===== src/rtl/pipe_stage_skid_pkg.sv =====
// Shared types for the pipeline stage: occupancy state encoding and the default bubble control value.
package pipe_pkg;

    typedef enum logic [1:0] {
        EMPTY = 2'd0,
        ONE   = 2'd1,
        TWO   = 2'd2
    } pipe_state_e;

    // Wide all-zero constant; each stage truncates it to its own CTRL_W.
    localparam int unsigned BUBBLE_MAX_W = 256;
    localparam logic [BUBBLE_MAX_W-1:0] BUBBLE_CTRL_DEFAULT = '0;

endpackage


===== src/rtl/pipe_stage_skid_if.sv =====
// Upstream/downstream handshake bundle of one pipeline stage; slave is the stage's view, master the surroundings'.
interface pipe_stage_skid_if #(
    parameter int unsigned DATA_W = 64,
    parameter int unsigned CTRL_W = 24
);
    logic              in_valid;
    logic              in_ready;
    logic [DATA_W-1:0] in_data;
    logic [CTRL_W-1:0] in_ctrl;
    logic              flush;
    logic              out_valid;
    logic              out_ready;
    logic [DATA_W-1:0] out_data;
    logic [CTRL_W-1:0] out_ctrl;
    logic [1:0]        occupancy;

    modport slave (
        input  in_valid, in_data, in_ctrl, flush, out_ready,
        output in_ready, out_valid, out_data, out_ctrl, occupancy
    );

    modport master (
        output in_valid, in_data, in_ctrl, flush, out_ready,
        input  in_ready, out_valid, out_data, out_ctrl, occupancy
    );
endinterface


===== src/rtl/pipe_stage_skid_entry.sv =====
// pipe_entry: enable-loaded payload+control register with asynchronous active-high reset to zero.
module pipe_entry #(
    parameter int unsigned W = 88
) (
    input  logic         clk,
    input  logic         rst,
    input  logic         i_en,
    input  logic [W-1:0] i_d,
    output logic [W-1:0] o_q
);
    logic [W-1:0] r_q;

    always_ff @(posedge clk or posedge rst) begin
        if (rst) begin
            r_q <= '0;
        end else if (i_en) begin
            r_q <= i_d;
        end
    end

    assign o_q = r_q;
endmodule


===== src/rtl/pipe_stage_skid.sv =====
// Pipeline stage with flush; macro PIPE_STAGE_SKID_EN adds a skid entry and registered in_ready,
// otherwise it is a single-entry stage with combinational in_ready.
module pipe_stage_skid
    import pipe_pkg::*;
#(
    parameter int unsigned       DATA_W      = 64,
    parameter int unsigned       CTRL_W      = 24,
    parameter logic [CTRL_W-1:0] BUBBLE_CTRL = CTRL_W'(BUBBLE_CTRL_DEFAULT)
) (
    input logic              clk,
    input logic              rst,
    pipe_stage_skid_if.slave bus
);
    localparam int unsigned ENTRY_W = DATA_W + CTRL_W;

    pipe_state_e        r_state;
    pipe_state_e        w_next;
    logic               w_out_valid;
    logic               w_in_ready;
    logic               w_accept;
    logic               w_drain;
    logic               w_head_en;
    logic [ENTRY_W-1:0] w_in_entry;
    logic [ENTRY_W-1:0] w_head_d;
    logic [ENTRY_W-1:0] w_head_q;

    assign w_out_valid = (r_state != EMPTY);
    assign w_drain     = w_out_valid & bus.out_ready;
    assign w_accept    = bus.in_valid & w_in_ready;
    assign w_in_entry  = {bus.in_data, bus.in_ctrl};

    always_ff @(posedge clk or posedge rst) begin
        if (rst) begin
            r_state <= EMPTY;
        end else begin
            r_state <= w_next;
        end
    end

`ifdef PIPE_STAGE_SKID_EN
    logic               r_in_ready;
    logic               w_skid_en;
    logic [ENTRY_W-1:0] w_skid_q;

    // Registered ready: looks only at next state, so out_ready never reaches in_ready in the same cycle.
    always_ff @(posedge clk or posedge rst) begin
        if (rst) begin
            r_in_ready <= 1'b1;
        end else begin
            r_in_ready <= (w_next != TWO);
        end
    end

    assign w_in_ready = r_in_ready;

    always_comb begin
        w_next    = r_state;
        w_head_en = 1'b0;
        w_head_d  = w_in_entry;
        w_skid_en = 1'b0;
        if (bus.flush) begin
            w_next = EMPTY;
        end else begin
            case (r_state)
                EMPTY: begin
                    if (w_accept) begin
                        w_head_en = 1'b1;
                        w_next    = ONE;
                    end
                end
                ONE: begin
                    if (w_accept && w_drain) begin
                        w_head_en = 1'b1;
                    end else if (w_accept) begin
                        w_skid_en = 1'b1;
                        w_next    = TWO;
                    end else if (w_drain) begin
                        w_next = EMPTY;
                    end
                end
                TWO: begin
                    if (w_drain) begin
                        w_head_d  = w_skid_q;
                        w_head_en = 1'b1;
                        w_next    = ONE;
                    end
                end
                default: w_next = EMPTY;
            endcase
        end
    end

    pipe_entry #(.W(ENTRY_W)) u_skid (
        .clk  (clk),
        .rst  (rst),
        .i_en (w_skid_en),
        .i_d  (w_in_entry),
        .o_q  (w_skid_q)
    );
`else
    assign w_in_ready = bus.out_ready | ~w_out_valid;

    // In ONE an accept implies a same-cycle drain, since ready follows out_ready there.
    always_comb begin
        w_next    = r_state;
        w_head_en = 1'b0;
        w_head_d  = w_in_entry;
        if (bus.flush) begin
            w_next = EMPTY;
        end else begin
            case (r_state)
                EMPTY: begin
                    if (w_accept) begin
                        w_head_en = 1'b1;
                        w_next    = ONE;
                    end
                end
                ONE: begin
                    if (w_accept) begin
                        w_head_en = 1'b1;
                    end else if (w_drain) begin
                        w_next = EMPTY;
                    end
                end
                default: w_next = EMPTY;
            endcase
        end
    end
`endif

    pipe_entry #(.W(ENTRY_W)) u_head (
        .clk  (clk),
        .rst  (rst),
        .i_en (w_head_en),
        .i_d  (w_head_d),
        .o_q  (w_head_q)
    );

    assign bus.in_ready  = w_in_ready;
    assign bus.out_valid = w_out_valid;
    assign bus.out_data  = w_head_q[ENTRY_W-1:CTRL_W];
    assign bus.out_ctrl  = w_out_valid ? w_head_q[CTRL_W-1:0] : BUBBLE_CTRL;
    assign bus.occupancy = r_state;
endmodule


===== src/flat_wrapper.sv =====
// flat-port wrapper written by rule: the top's interface ports become plain ports
module pipe_stage_skid_flat import pipe_pkg::*;
#(
    parameter int unsigned       DATA_W      = 64,
    parameter int unsigned       CTRL_W      = 24,
    parameter logic [CTRL_W-1:0] BUBBLE_CTRL = CTRL_W'(BUBBLE_CTRL_DEFAULT)
)
  (clk, rst, bus_in_valid, bus_in_data, bus_in_ctrl, bus_flush, bus_out_ready, bus_in_ready, bus_out_valid, bus_out_data, bus_out_ctrl, bus_occupancy);
  pipe_stage_skid_if #(.DATA_W(DATA_W), .CTRL_W(CTRL_W)) bus_i ();
  input logic clk;
  input logic rst;
  input wire logic [$bits(bus_i.in_valid)-1:0] bus_in_valid;
  input wire logic [$bits(bus_i.in_data)-1:0] bus_in_data;
  input wire logic [$bits(bus_i.in_ctrl)-1:0] bus_in_ctrl;
  input wire logic [$bits(bus_i.flush)-1:0] bus_flush;
  input wire logic [$bits(bus_i.out_ready)-1:0] bus_out_ready;
  output wire logic [$bits(bus_i.in_ready)-1:0] bus_in_ready;
  output wire logic [$bits(bus_i.out_valid)-1:0] bus_out_valid;
  output wire logic [$bits(bus_i.out_data)-1:0] bus_out_data;
  output wire logic [$bits(bus_i.out_ctrl)-1:0] bus_out_ctrl;
  output wire logic [$bits(bus_i.occupancy)-1:0] bus_occupancy;
  assign bus_i.in_valid = bus_in_valid;
  assign bus_i.in_data = bus_in_data;
  assign bus_i.in_ctrl = bus_in_ctrl;
  assign bus_i.flush = bus_flush;
  assign bus_i.out_ready = bus_out_ready;
  assign bus_in_ready = bus_i.in_ready;
  assign bus_out_valid = bus_i.out_valid;
  assign bus_out_data = bus_i.out_data;
  assign bus_out_ctrl = bus_i.out_ctrl;
  assign bus_occupancy = bus_i.occupancy;
  pipe_stage_skid #(.DATA_W(DATA_W), .CTRL_W(CTRL_W), .BUBBLE_CTRL(BUBBLE_CTRL)) u_core (.clk(clk), .rst(rst), .bus(bus_i));
endmodule

===== config.mk =====
export PLATFORM = asap7
export DESIGN_NAME = pipe_stage_skid_flat
export DESIGN_NICKNAME = d
export VERILOG_FILES = /design/src/rtl/pipe_stage_skid_pkg.sv /design/src/rtl/pipe_stage_skid_if.sv /design/src/rtl/pipe_stage_skid_entry.sv /design/src/rtl/pipe_stage_skid.sv /design/src/flat_wrapper.sv
export SDC_FILE = /design/constraint.sdc
export NUM_CORES = 1
export LEC_CHECK = 0
export ABC_AREA = 1
export BUFFER_PORTS_ARGS = -buffer_cell BUFx2_ASAP7_75t_R
export CORE_ASPECT_RATIO = 1.1
export CORE_MARGIN = 2
export CORE_UTILIZATION = 30
export CORNER = BC
export CTS_CLUSTER_SIZE = 20
export DETAILED_ROUTE_END_ITERATION = 7
export SYNTH_ARGS = -nofsm -noshare
export SYNTH_HDL_FRONTEND = slang
export SYNTH_SLANG_ARGS = --single-unit

===== constraint.sdc =====
# times in ps, capacitances in fF
create_clock -name clk -period 220 [get_ports clk]
set_clock_uncertainty 15 [all_clocks]
set_input_delay 22 -clock clk [delete_from_list [all_inputs] [get_ports clk]]
set_output_delay 22 -clock clk [all_outputs]
set_load 10 [all_outputs]

===== asap7_excerpts/config.mk =====
# Some lines of asap7/config.mk
# A value set with ?= is a default, which the design's own settings replace.
export DONT_USE_CELLS          = *x1p*_ASAP7* *xp*_ASAP7*
export DONT_USE_CELLS          += SDF* ICG*
export PLACE_DENSITY ?= 0.60
export MIN_ROUTING_LAYER       ?= M2
export MIN_CLK_ROUTING_LAYER   ?= M4
export MAX_ROUTING_LAYER       ?= M7

===== asap7_excerpts/tech.lef =====
# Some lines of asap7/lef/asap7_tech_1x_201209.lef
LAYER M2
  TYPE ROUTING ;
  DIRECTION HORIZONTAL ;
  WIDTH 0.018 ;
  PITCH 0.045 0.036 ;
END M2
LAYER M3
  TYPE ROUTING ;
  DIRECTION VERTICAL ;
  PITCH 0.036 ;
  WIDTH 0.018 ;
END M3
LAYER M4
  TYPE ROUTING ;
  DIRECTION HORIZONTAL ;
  PITCH 0.048 ;
  WIDTH 0.024 ;
END M4
LAYER M5
  TYPE ROUTING ;
  DIRECTION VERTICAL ;
  PITCH 0.048 ;
  WIDTH 0.024 ;
END M5
LAYER M6
  TYPE ROUTING ;
  DIRECTION HORIZONTAL ;
  PITCH 0.064 ;
  WIDTH 0.032 ;
END M6
LAYER M7
  TYPE ROUTING ;
  DIRECTION VERTICAL ;
  PITCH 0.064 ;
  WIDTH 0.032 ;
  TYPE ROUTING ;
  DIRECTION VERTICAL ;
END M7
# Some lines of asap7/lef/asap7sc7p5t_28_R_1x_220121a.lef
SITE asap7sc7p5t
  CLASS CORE ;
  SIZE 0.054 BY 0.270 ;
END asap7sc7p5t

===== asap7_excerpts/setRC.tcl =====
# Some lines of asap7/setRC.tcl
# kohm/um and fF/um, for estimates until the routed wires are extracted.
set_layer_rc -layer M2 -resistance 4.62311E-02 -capacitance 1.84542E-01
set_layer_rc -layer M3 -resistance 3.63251E-02 -capacitance 1.53955E-01
set_layer_rc -layer M4 -resistance 2.03083E-02 -capacitance 1.89434E-01
set_layer_rc -layer M5 -resistance 1.93005E-02 -capacitance 1.71593E-01
set_layer_rc -layer M6 -resistance 1.18619E-02 -capacitance 1.76146E-01
set_layer_rc -layer M7 -resistance 1.25311E-02 -capacitance 1.47030E-01
set_wire_rc -signal -resistance 3.23151E-02 -capacitance 1.73323E-01
set_wire_rc -clock -resistance 5.13971E-02 -capacitance 1.44549E-01

===== asap7_excerpts/cells.lib =====
/* Excerpt of the cell library that the flow read, with its values unchanged. It holds, for a
   selection of cell families, the type with the most total area after synthesis of the first run.
   Some cells of the worst setup path after synthesis of the first run are included. Some of that
   path's arcs have their delay table, with only the index points near the path's slews and loads.
   The other tables are samples, cut to their first index points. Units and nominal conditions, the
   same in each file, are given once. Everything else is left out. */
/* asap7/lib/NLDM/asap7sc7p5t_AO_RVT_FF_nldm_211120.lib.gz */
library (asap7sc7p5t_AO_RVT_FF_nldm_211120) {
  delay_model : table_lookup;
  capacitive_load_unit (1,ff);
  leakage_power_unit : "1pW";
  time_unit : "1ps";
  voltage_unit : "1V";
  input_threshold_pct_fall : 50;
  input_threshold_pct_rise : 50;
  nom_temperature : 0;
  nom_voltage : 0.77;
  output_threshold_pct_fall : 50;
  output_threshold_pct_rise : 50;
  slew_lower_threshold_pct_fall : 10;
  slew_lower_threshold_pct_rise : 10;
  slew_upper_threshold_pct_fall : 90;
  slew_upper_threshold_pct_rise : 90;
  operating_conditions (PVT_0P77V_0C) {
    process : 1;
    temperature : 0;
    voltage : 0.77;
  }
  cell (AOI21x1_ASAP7_75t_R) {
    area : 0.11664;
    leakage_power () {
      value : 80.7926;
    }
    pin (Y) {
      direction : output;
      function : "(!A1 * !B) + (!A2 * !B)";
    }
    pin (A1) {
      direction : input;
      capacitance : 1.23979;
    }
    pin (A2) {
      direction : input;
      capacitance : 1.08977;
    }
    pin (B) {
      direction : input;
      capacitance : 1.24162;
    }
  }
}
/* asap7/lib/NLDM/asap7sc7p5t_INVBUF_RVT_FF_nldm_220122.lib.gz */
library (asap7sc7p5t_INVBUF_RVT_FF_nldm_211120) {
  lu_table_template (delay_template_7x7_x1) {
    variable_1 : input_net_transition;
    variable_2 : total_output_net_capacitance;
  }
  cell (BUFx2_ASAP7_75t_R) {
    area : 0.0729;
    pin (Y) {
      direction : output;
      function : "A";
      timing () {
        related_pin : "A";
        timing_sense : positive_unate;
        timing_type : combinational;
        cell_fall (delay_template_7x7_x1) {
          index_1 ("5, 10, 20");
          index_2 ("2.88, 5.76, 11.52");
          values ( \
            "15.6055, 19.421, 26.363", \
            "17.2451, 21.0313, 27.9712", \
            "20.3794, 24.1683, 31.066" \
          );
        }
      }
    }
    pin (A) {
      direction : input;
      capacitance : 0.577042;
    }
  }
  cell (BUFx6f_ASAP7_75t_R) {
    area : 0.1458;
    pin (Y) {
      direction : output;
      function : "A";
      timing () {
        related_pin : "A";
        timing_sense : positive_unate;
        timing_type : combinational;
        cell_fall (delay_template_7x7_x1) {
          index_1 ("10, 20");
          index_2 ("5.76, 11.52, 23.04");
          values ( \
            "14.9841, 17.745, 22.5971", \
            "18.0847, 20.795, 25.6444" \
          );
        }
      }
    }
    pin (A) {
      direction : input;
      capacitance : 1.33316;
    }
  }
  cell (INVx1_ASAP7_75t_R) {
    area : 0.04374;
    pin (Y) {
      direction : output;
      function : "!A";
      timing () {
        related_pin : "A";
        timing_sense : negative_unate;
        timing_type : combinational;
        cell_rise (delay_template_7x7_x1) {
          index_1 ("10, 20, 40");
          index_2 ("5.76, 11.52, 23.04");
          values ( \
            "20.1878, 35.2695, 65.3812", \
            "23.6779, 38.7117, 68.7532", \
            "30.6086, 45.8807, 76.0423" \
          );
        }
      }
    }
    pin (A) {
      direction : input;
      capacitance : 0.683716;
    }
  }
}
/* asap7/lib/NLDM/asap7sc7p5t_SIMPLE_RVT_FF_nldm_211120.lib.gz */
library (asap7sc7p5t_SIMPLE_RVT_FF_nldm_250407) {
  cell (NOR3x1_ASAP7_75t_R) {
    area : 0.16038;
    cell_leakage_power : 48.4867;
    leakage_power () {
      value : 48.4867;
    }
    pin (Y) {
      direction : output;
      function : "(!A * !B * !C)";
    }
    pin (A) {
      direction : input;
      capacitance : 1.43523;
    }
    pin (B) {
      direction : input;
      capacitance : 1.39649;
    }
    pin (C) {
      direction : input;
      capacitance : 1.3572;
    }
  }
}
/* asap7/lib/NLDM/asap7sc7p5t_SEQ_RVT_FF_nldm_220123.lib */
library (asap7sc7p5t_SEQ_RVT_FF_nldm_220123) {
  lu_table_template (delay_template_7x7) {
    variable_1 : input_net_transition;
    variable_2 : total_output_net_capacitance;
  }
  power_lut_template (passive_power_template_7x1) {
    variable_1 : input_transition_time;
  }
  cell (DFFASRHQNx1_ASAP7_75t_R) {
    area : 0.37908;
    leakage_power () {
      value : 190.671;
    }
    pin (QN) {
      direction : output;
      function : "IQN";
      timing () {
        related_pin : "CLK";
        timing_sense : non_unate;
        timing_type : rising_edge;
        cell_fall (delay_template_7x7) {
          index_1 ("5, 10");
          index_2 ("0.72, 1.44");
          values ( \
            "36.5224, 40.4407", \
            "38.0546, 41.9779" \
          );
        }
      }
    }
    pin (CLK) {
      direction : input;
      capacitance : 0.503152;
      internal_power () {
        when : "(!D * !RESETN * !SETN * !QN)";
        rise_power (passive_power_template_7x1) {
          index_1 ("5, 10, 20");
          values ( \
            "0.3345, 0.32966, 0.324972" \
          );
        }
      }
    }
    pin (D) {
      direction : input;
      capacitance : 0.623429;
    }
    pin (RESETN) {
      direction : input;
      capacitance : 0.802909;
    }
    pin (SETN) {
      direction : input;
      capacitance : 1.16446;
    }
    ff (IQN,IQNN) {
      clear : "!SETN";
      clocked_on : "CLK";
      next_state : "!D";
      preset : "!RESETN";
    }
  }
}

* Yosys cells after proc, flatten, opt, wreduce, memory -nomap -nowiden *
Index checks and enable logic that the tools add are counted.

word-level totals
  logic and storage cells = 23
  bits of input ports = 93
  flip-flop bits (word level) = 90

operators by class
  bitwise operators = 4
  reductions and logical operators = 4
  equality and inequality tests = 4
  mux-type cells = 9

operators by type and width
  cell                  count
  $mux W24              1
  $mux W2               4
  $ne A3 B2 Y1 const B  2
  $pmux W2 S2           1
  $mux W1               3
  $ne A3 B3 Y1 const B  1
  $reduce_and A3 Y1     1
  $and A1 B1 Y1         2
  $eq A2 B1 Y1 const B  1
  $logic_not A2 Y1      1
  $reduce_bool A2 Y1    1
  $reduce_or A2 Y1      1
  $not A1 Y1            1
  $or A1 B1 Y1          1

* Longest topological paths before layout *
Gate-level depths: netlist of the first run.

  depth after elaboration = 7
  mapped depth = 8

* Cells and area by module *
Synthesis of the first run repeated with hierarchy kept, for this count alone.

second synthesis, totals
  cells, all modules = 413
  area, all modules = 66.397 um^2

by module, submodules not included
  module           cells each  times used  sequential area each (um^2)  area each (um^2)
  pipe_entry       374         1           33.359                       62.038
  pipe_stage_skid  39          1           0.379                        4.359

* Worst setup path before layout of the first run *
Ideal clock, no wire load.

  path type = register -> output
  start = register u_core.r_state[0] (netlist: u_core.bus.occupancy[0])
  end = output bus_occupancy[0]
  arrival = 159.9 ps
  path slack = 23.1 ps
  required time = 183.0 ps
  buffers on the path = 3
  stages on the path, launching flop included = 5
  path through = DFFASRHQNx1 -> BUFx6f -> BUFx2 -> INVx1 -> BUFx2

RTL lines
  what                    RTL line               source
  start, declared         pipe_stage_skid.sv:16  pipe_state_e r_state;
  start signal, assigned  pipe_stage_skid.sv:36  r_state <= w_next;
  end, declared           flat_wrapper.sv:21     output wire logic [$bits(bus_i.occupancy)-1:0] bus_occupancy;

No word-level cell between the ends.

* Final worst setup path of the first run *
  start = register u_core.r_state[0] (netlist: u_core.bus.occupancy[0])
  end = register u_core.u_head.r_q[41] (netlist: u_core.u_head.o_q[41])

on the way
  longest elaborated chain between the ends = 7
  elaborated cells on any way between the ends = 10
  those cells by class = eq/ne (1); mux (3); bitwise (3); reduce/logical (3)

ends and longest elaborated chain
  what                  RTL line                                        source
  $reduce_bool A2 Y1    pipe_stage_skid.sv:27                           assign w_out_valid = (r_state != EMPTY);
  $not A1 Y1            pipe_stage_skid.sv:101                          assign w_in_ready = bus.out_ready | ~w_out_valid;
  $or A1 B1 Y1          pipe_stage_skid.sv:101
  $and A1 B1 Y1         pipe_stage_skid.sv:29                           assign w_accept = bus.in_valid & w_in_ready;
  $mux W1               pipe_stage_skid.sv:113, pipe_stage_skid.sv:119
  $mux W1 (*)           n/a
  $mux W1 (*)           pipe_stage_skid.sv:108                          if (bus.flush) begin
  end signal, assigned  pipe_stage_skid_entry.sv:17                     r_q <= i_d;
  end, declared         pipe_stage_skid_entry.sv:11                     logic [W-1:0] r_q;

Mark *: on every way between the ends. The rest lies on a longest branch, timed or not.
A chain may end at the register's enable or synchronous reset.

* Cells and area after synthesis of the first run, for the excerpt's cell types *
instances and area
  cell type        count  area of all instances (um^2)
  DFFASRHQNx1      89     33.738
  NOR3x1           88     14.113
  AOI21x1          88     10.264
  BUFx2            86     6.269
  INVx1            92     4.024
  BUFx6f           8      1.166
  other types (8)  132    11.533
  all cells        583    81.109

* Slew, load and delay along the worst setup path after synthesis of the first run *
Ideal clock, no wire load.

launch
  path type = register -> output
  launch clock arrival = 0.0 ps

arc by arc
  cell type    pins     transitions  input slew (ps)  load capacitance (fF)  arc delay (ps)  arrival at the output (ps)
  DFFASRHQNx1  CLK->QN  rise->fall   0.0              1.33                   38.3            38.3
  BUFx6f       A->Y     fall->fall   18.3             8.71                   19.0            57.3
  BUFx2        A->Y     fall->fall   11.1             10.49                  27.1            84.3
  INVx1        A->Y     fall->rise   28.7             10.58                  39.3            123.7
  BUFx2        A->Y     rise->rise   65.9             10.00                  36.3            159.9

end of the path
  arrival = 159.9 ps
  required time = 183.0 ps
  path slack = 23.1 ps

==> flow_metrics.env, run 1 <==
export IMPL_cts_max_level=3
export IMPL_drtPass1Iterations=4
export IMPL_maxSlewHeadroom=0.4494
export IMPL_grt_max_degree=90
export IMPL_syn_cell_area_um2=81.11
export IMPL_numPortBuffers=183
export IMPL_reg2reg_depth=6
export IMPL_yosys_area_share_simple=0.2988
export IMPL_cts_sinks=89
export IMPL_remaining_drc_errors=0
export IMPL_critical_path_top_delay_family="simple AND/OR/NAND/NOR gates"
export IMPL_syn_area_per_cell_um2=0.1391
export IMPL_end_kind="flip-flop"
export IMPL_yosysWarnings=1
export IMPL_clk_pin_slew_ps=21
export IMPL_rsz0062_at_grt="true"
export IMPL_n_antenna_cell=0
export IMPL_ys_ff_latch=89
export IMPL_dieArea_um2=418.0
export IMPL_cts_buffer_depth=2
export IMPL_cp_required_ps=241
export IMPL_synth_compound_area_frac=0.1276
export IMPL_vias=6414
export IMPL_slew_viol_final=0
export IMPL_pre_cts_ws_ps=33.81
export IMPL_fin_crit_ps=245.4
export IMPL_most_common_layout_cells="BUFx2, NOR2x1, INVx1"
export IMPL_synth_comb_area_leader="simple AND/OR/NAND/NOR gates"
export IMPL_drv_cap=0
export IMPL_path_cells="BUFx3 > NOR2x2 > BUFx6f > BUFx24 > NOR3x1 > NOR2x1"
export IMPL_grt_pass1_wl_um=3168
export IMPL_drt_iter0_drc=99
export IMPL_area_delta_synth_final_pct=46.90
export IMPL_violations="setup timing"
export IMPL_yosysSeqAreaShare=0.4160
export IMPL_power_density_mw_per_mm2=17530
export IMPL_drive_gt1_frac=0.4719
export IMPL_fin_cells=1177
export IMPL_slowest_delay_ps=48
export IMPL_grt_use_total=0.05922
export IMPL_cts_root_buf="BUFx4"
export IMPL_post_route_period_util=1.115
export IMPL_row_count=63
export IMPL_dp_cells=890
export IMPL_cp_arrival_ps=266
export IMPL_stdcell_area_um2=119.1
export IMPL_synth_xor_area_share=0
export IMPL_hold_class="in -> async"
export IMPL_first_global_vias=5815
export IMPL_viasPerCell=5.449
export IMPL_ant_nets=0
export IMPL_post_route_util=0.4488
export IMPL_dp_final_hpwl_um=1408
export IMPL_cp_max_fo=48
export IMPL_layout_commonest_cell="BUFx2"
export IMPL_leakagePower_uw=0.05549
export IMPL_final_hold_viol_count=0
export IMPL_cp_slowest_cell="DFFASRHQNx1"
export IMPL_finalSetupViolations=30
export IMPL_gp_congestion=0.5296
export IMPL_place_area_um2=96.53
export IMPL_r2r_end="u_core.u_head.o_q[41]"
export IMPL_synthDistinctLibCells=14
export IMPL_fin_nets=1139
export IMPL_cts_buffers=9
export IMPL_overflow=0
export IMPL_die_x_um=19.68
export IMPL_setup_worst_path_start_class="flip-flop"
export IMPL_tightest_slew_ps=176.2
export IMPL_core_area_um2=265.5
export IMPL_setup_ws_ps=-25.38
export IMPL_outcome="finished, violations left"
export IMPL_path_buf_inv=3
export IMPL_fmax_mhz=4075
export IMPL_synth_cells=583
export IMPL_cts_tree="built"
export IMPL_insertion_delay_ps=48
export IMPL_critPathKind="reg -> reg"
export IMPL_wl_per_cell_um=1.802
export IMPL_vdd_drop_max_mv=5.616
export IMPL_cp_depth=6
export IMPL_die_y_um=21.25
export IMPL_io_pins=185
export IMPL_drt_total_wl_um=2121
export IMPL_synth_fa_ha_area_frac=0
export IMPL_start_util=0.3055
export IMPL_r2r_start="u_core.bus.occupancy[0]"
export IMPL_r2r_slack_ps=-25
==> worst max-delay path by stage <==
stage	slack, ps	to	from
6_report	-25	u_core.u_head.o_q[41]	u_core.bus.occupancy[0]
5_1_grt	-30	u_core.u_head.o_q[41]	u_core.bus.occupancy[0]
4_1_cts	2	u_core.u_head.o_q[70]	u_core.bus.occupancy[0]
3_5_place_dp	34	u_core.u_head.o_q[54]	u_core.bus.occupancy[0]
3_3_place_gp	37	u_core.u_head.o_q[82]	u_core.bus.occupancy[0]
2_1_floorplan	21	u_core.bus.occupancy[0]	rst
==> tightest hold or removal path, delay by kind of cell <==
| kind | cells | cell delay (ps) |
|---|---|---|
| buffers and inverters | 5 | 73 |
==> stage by stage <==
stage	setup TNS, ps	power [uW]	hold WS [ps]
finish	-486.6	2089	2.848
global route	-642.3	2160	1.395
CTS	0	2069	-31.17
detailed placement	0	1587	24.08
global placement	0	1584	23.61
floorplan	0	1470	10.64
==> cells in the mapped netlist <==
cell type	instances	area, um^2
AO21x1	1	0.08748
AOI21x1	88	10.26
BUFx2	86	6.269
BUFx3	13	1.137
BUFx6f	8	1.166
DFFASRHQNx1	89	33.74
INVx1	92	4.024
INVx5	1	0.1021
NAND2x1	1	0.08748
NOR2x1	113	9.885
NOR2x2	1	0.1458
NOR3x1	88	14.11
TIEHIx1	1	0.04374
TIELOx1	1	0.04374
==> layout make-up <==
| type | count | area [um^2] |
|---|---|---|
| fillers | 1289 | 146.3 |
| repair buffers | 470 | 36.42 |
| multi-input cells | 292 | 35.23 |
| flip-flops and latches | 89 | 33.74 |
| inverters | 93 | 4.184 |
| tie cells | 90 | 3.937 |
| well taps | 126 | 3.674 |
| clock buffers | 13 | 1.633 |
| clock inverters | 3 | 0.2479 |
| repair inverters | 1 | 0.08748 |
==> timing repair <==
item | in CTS | in global routing
hold buffers | 184 | 84
endpoints found under the setup margin | 27 | 73
gates resized for setup | 7 | 20
pin swaps | 1 | 2
setup buffers | 2 | 0
gates cloned | 1 | 0
endpoints found under the hold margin | 178 | 113
==> metal layers <==
layer	share of wire	track usage	wire length [um]	vias up
M1	-	-	-	2559
M2	0.36	0.1222	756	3381
M3	0.47	0.1136	988	352
M4	0.12	0.03522	260	118
M5	0.052	0.01965	111	4
M6	0.0019	0	4	0
M7	0	0	0	-
==> report_power, final <==
group,total (uW),switching (uW),internal [uW]
Sequential,705,40.3,665
Combinational,971,655,316
Clock,413,220,193
==> logic make-up after synthesis <==
| logic type | after synthesis |
|---|---|
| AO/OA/AOI/OAI | 89 |
| buffers and inverters | 200 |
| flip-flops | 89 |
| other | 2 |
| AND/OR/NAND/NOR | 203 |
==> state kept, by name, indices dropped and copies added, names as in the netlist <==
signal / cells
u_core.u_head.o_q: 88
u_core.bus.occupancy: 1
No activity file was read; power rests on OpenSTA's default activity.
==> run 2, diff against run 1 <==
--- a/config.mk
+++ b/config.mk
@@ -5,7 +5,7 @@
 export SDC_FILE = /design/constraint.sdc
 export NUM_CORES = 1
 export LEC_CHECK = 0
-export ABC_AREA = 1
+export ABC_AREA = 0
 export BUFFER_PORTS_ARGS = -buffer_cell BUFx2_ASAP7_75t_R
 export CORE_ASPECT_RATIO = 1.1
 export CORE_MARGIN = 2
==> flow_metrics.env, run 2 <==
export IMPL_outcome="finished clean"
export IMPL_post_route_period_util=0.9583
export IMPL_path_cells="BUFx6f > NOR2x2 > INVx1 > BUFx2"
export IMPL_grt_use_total=0.06199
export IMPL_synth_comb_area_leader="buffers and inverters"
export IMPL_ys_ff_latch=89
export IMPL_fin_total_pwr_uw=1939
export IMPL_cp_required_ps=183
export IMPL_cts_root_buf="BUFx4"
export IMPL_fmax_mhz=4743
export IMPL_path_buf_inv=3
export IMPL_critical_path_top_delay_family="buffers and inverters"
export IMPL_first_global_vias=5184
export IMPL_slew_viol_final=0
export IMPL_grt_max_degree=51
export IMPL_viasPerCell=5.862
export IMPL_cts_max_level=3
export IMPL_r2r_slack_ps=20
export IMPL_wl_per_cell_um=1.938
export IMPL_core_area_um2=217.7
export IMPL_m2_length_um=691
export IMPL_cts_sinks=89
export IMPL_slowest_delay_ps=44
export IMPL_grt_pass1_wl_um=2825
export IMPL_ant_nets=0
export IMPL_synth_commonest_cells="BUFx2, INVx1, DFFASRHQNx1, OA21x2, OR4x1"
export IMPL_cts_buffer_depth=2
export IMPL_synth_xor_area_share=0
export IMPL_start_util=0.3071
export IMPL_cp_max_fo=15
export IMPL_maxSlewHeadroom=0.6688
export IMPL_drive_gt1_frac=0.5651
export IMPL_critPathKind="reg -> out"
export IMPL_drv_cap=0
export IMPL_cp_arrival_ps=174
export IMPL_drt_total_wl_um=1919
export IMPL_n_antenna_cell=0
export IMPL_cts_tree="built"
export IMPL_syn_cell_area_um2=66.86
export IMPL_row_count=57
export IMPL_tightest_slew_ps=106.0
export IMPL_synthDistinctLibCells=14
export IMPL_gp_congestion=0.5266
export IMPL_rsz0062_at_grt="false"
export IMPL_die_x_um=18.23
export IMPL_num_fill_cells=1102
export IMPL_fin_crit_ps=210.8
export IMPL_synth_ff_type="DFFASRHQNx1"
export IMPL_yosys_area_share_simple=0.1679
export IMPL_end_kind="primary output"
export IMPL_fin_nets=964
export IMPL_dieArea_um2=358.4
export IMPL_numPortBuffers=183
export IMPL_wl_m4_um=216
export IMPL_leakagePower_uw=0.04765
export IMPL_stdcell_area_um2=96.75
export IMPL_power_density_mw_per_mm2=20040
export IMPL_dr_wl_m3_um=890
export IMPL_hold_class="in -> async"
export IMPL_vdd_drop_max_mv=4.122
export IMPL_dp_final_hpwl_um=1326
export IMPL_remaining_drc_errors=0
export IMPL_cts_buffers=9
export IMPL_synth_fa_ha_area_frac=0
export IMPL_area_delta_synth_final_pct=44.70
export IMPL_drt_iter0_drc=106
export IMPL_io_pins=185
export IMPL_die_y_um=19.66
export IMPL_insertion_delay_ps=48
export IMPL_synth_most_common_cell="BUFx2"
export IMPL_place_area_um2=80.71
export IMPL_vias=5803
export IMPL_finalSetupViolations=0
export IMPL_most_common_layout_cells="BUFx2, INVx1, OA21x2, DFFASRHQNx1, TIEHIx1"
export IMPL_synthTopCellsByArea="DFFASRHQNx1, OA21x2, OR4x1"
export IMPL_overflow=0
export IMPL_fin_setup_tns_ps=0
export IMPL_cp_slowest_cell="DFFASRHQNx1"
export IMPL_async_flop_share=1.000
export IMPL_post_route_util=0.4444
export IMPL_synth_cells=494
export IMPL_drtPass1Iterations=3
export IMPL_synth_top_area_cell="DFFASRHQNx1"
export IMPL_synth_compound_area_frac=0.1376
export IMPL_yosysSeqAreaShare=0.5046
export IMPL_syn_area_per_cell_um2=0.1354
export IMPL_synth_top_cell_area_share=0.5046
export IMPL_clk_pin_slew_ps=20
export IMPL_yosysWarnings=1
export IMPL_layout_commonest_cell="BUFx2"
export IMPL_largest_register_ffs=88
export IMPL_final_hold_viol_count=0
export IMPL_setup_worst_path_start_class="flip-flop"
-- run 2: cells by family (layout without fill, tap and decap cells) --
group | count (synthesis) | in the layout
AOI/OAI and AO/OA | 90 | 90
DFF | 89 | 89
other | 2 | 90
buffers and inverters | 200 | 494
and+or+nand+nor | 113 | 113
-- run 2: final timing paths --
| check | cells after the start | startpoint | to |
|---|---|---|---|
| worst max-delay path | 4 | u_core.bus.occupancy[0] | bus_in_ready |
| worst min-delay path | 4 | rst | u_core.u_head.o_q[72] |
| worst max register to register | 4 | u_core.bus.occupancy[0] | u_core.u_head.o_q[39] |
| worst min register to register | 2 | u_core.u_head.o_q[71] | u_core.u_head.o_q[71] |
| max in group asynchronous | 5 | rst | u_core.u_head.o_q[31] |
| min in group clk | 3 | bus_out_ready | u_core.u_head.o_q[2] |
-- run 2: report_power, final --
part           internal, uW  switching (uW)  leakage (uW)  total (uW)
combinational           300             518        0.0351         818
sequential              660            42.6        0.0109         703
clock                   194             225       0.00160         418
total                  1150             785        0.0476        1940
-- run 2: cell type report --
type / count / area (um^2) / share of cell area
flip-flops and latches: 89 / 33.74 / 0.3487
repair buffers: 385 / 29.26 / 0.3024
multi-input cells: 203 / 20.43 / 0.2111
inverters: 93 / 4.112 / 0.04250
tie cells: 90 / 3.937 / 0.04069
well taps: 114 / 3.324 / 0.03436
clock buffers: 12 / 1.560 / 0.01612
clock inverters: 4 / 0.3937 / 0.004069
-- run 2: per-layer routing --
metal / GRT usage / vias to the layer above / share of wire
M1: - / 2214 / -
M2: 0.1344 / 3068 / 0.36
M3: 0.1185 / 411 / 0.46
M4: 0.02440 / 110 / 0.11
M5: 0.02760 / 0 / 0.063
M6: 0 / 0 / 0
M7: 0 / - / 0
-- run 2: repair_timing --
item,CTS,global route
cloned,0,1
setup buffers,0,1
endpoints found under the hold margin,116,12
resized for setup,4,17
hold buffers,161,24
pin swaps,0,1
endpoints found under the setup margin,26,27
-- run 2: tightest hold or removal path, cell delays in order --
cell and delay (ps):
BUFx2 11, BUFx2 12, BUFx2 13, INVx2 30
-- run 2: per-stage QoR --
stage	hold slack, ps	worst slack (ps)	std cells
6_report	2.867	9.183	990
5_1_grt	3.847	0.07766	990
4_1_cts	-15.39	0.2845	964
3_5_place_dp	27.76	41.29	787
3_3_place_gp	28.56	43.83	787
2_1_floorplan	11.88	20.85	582
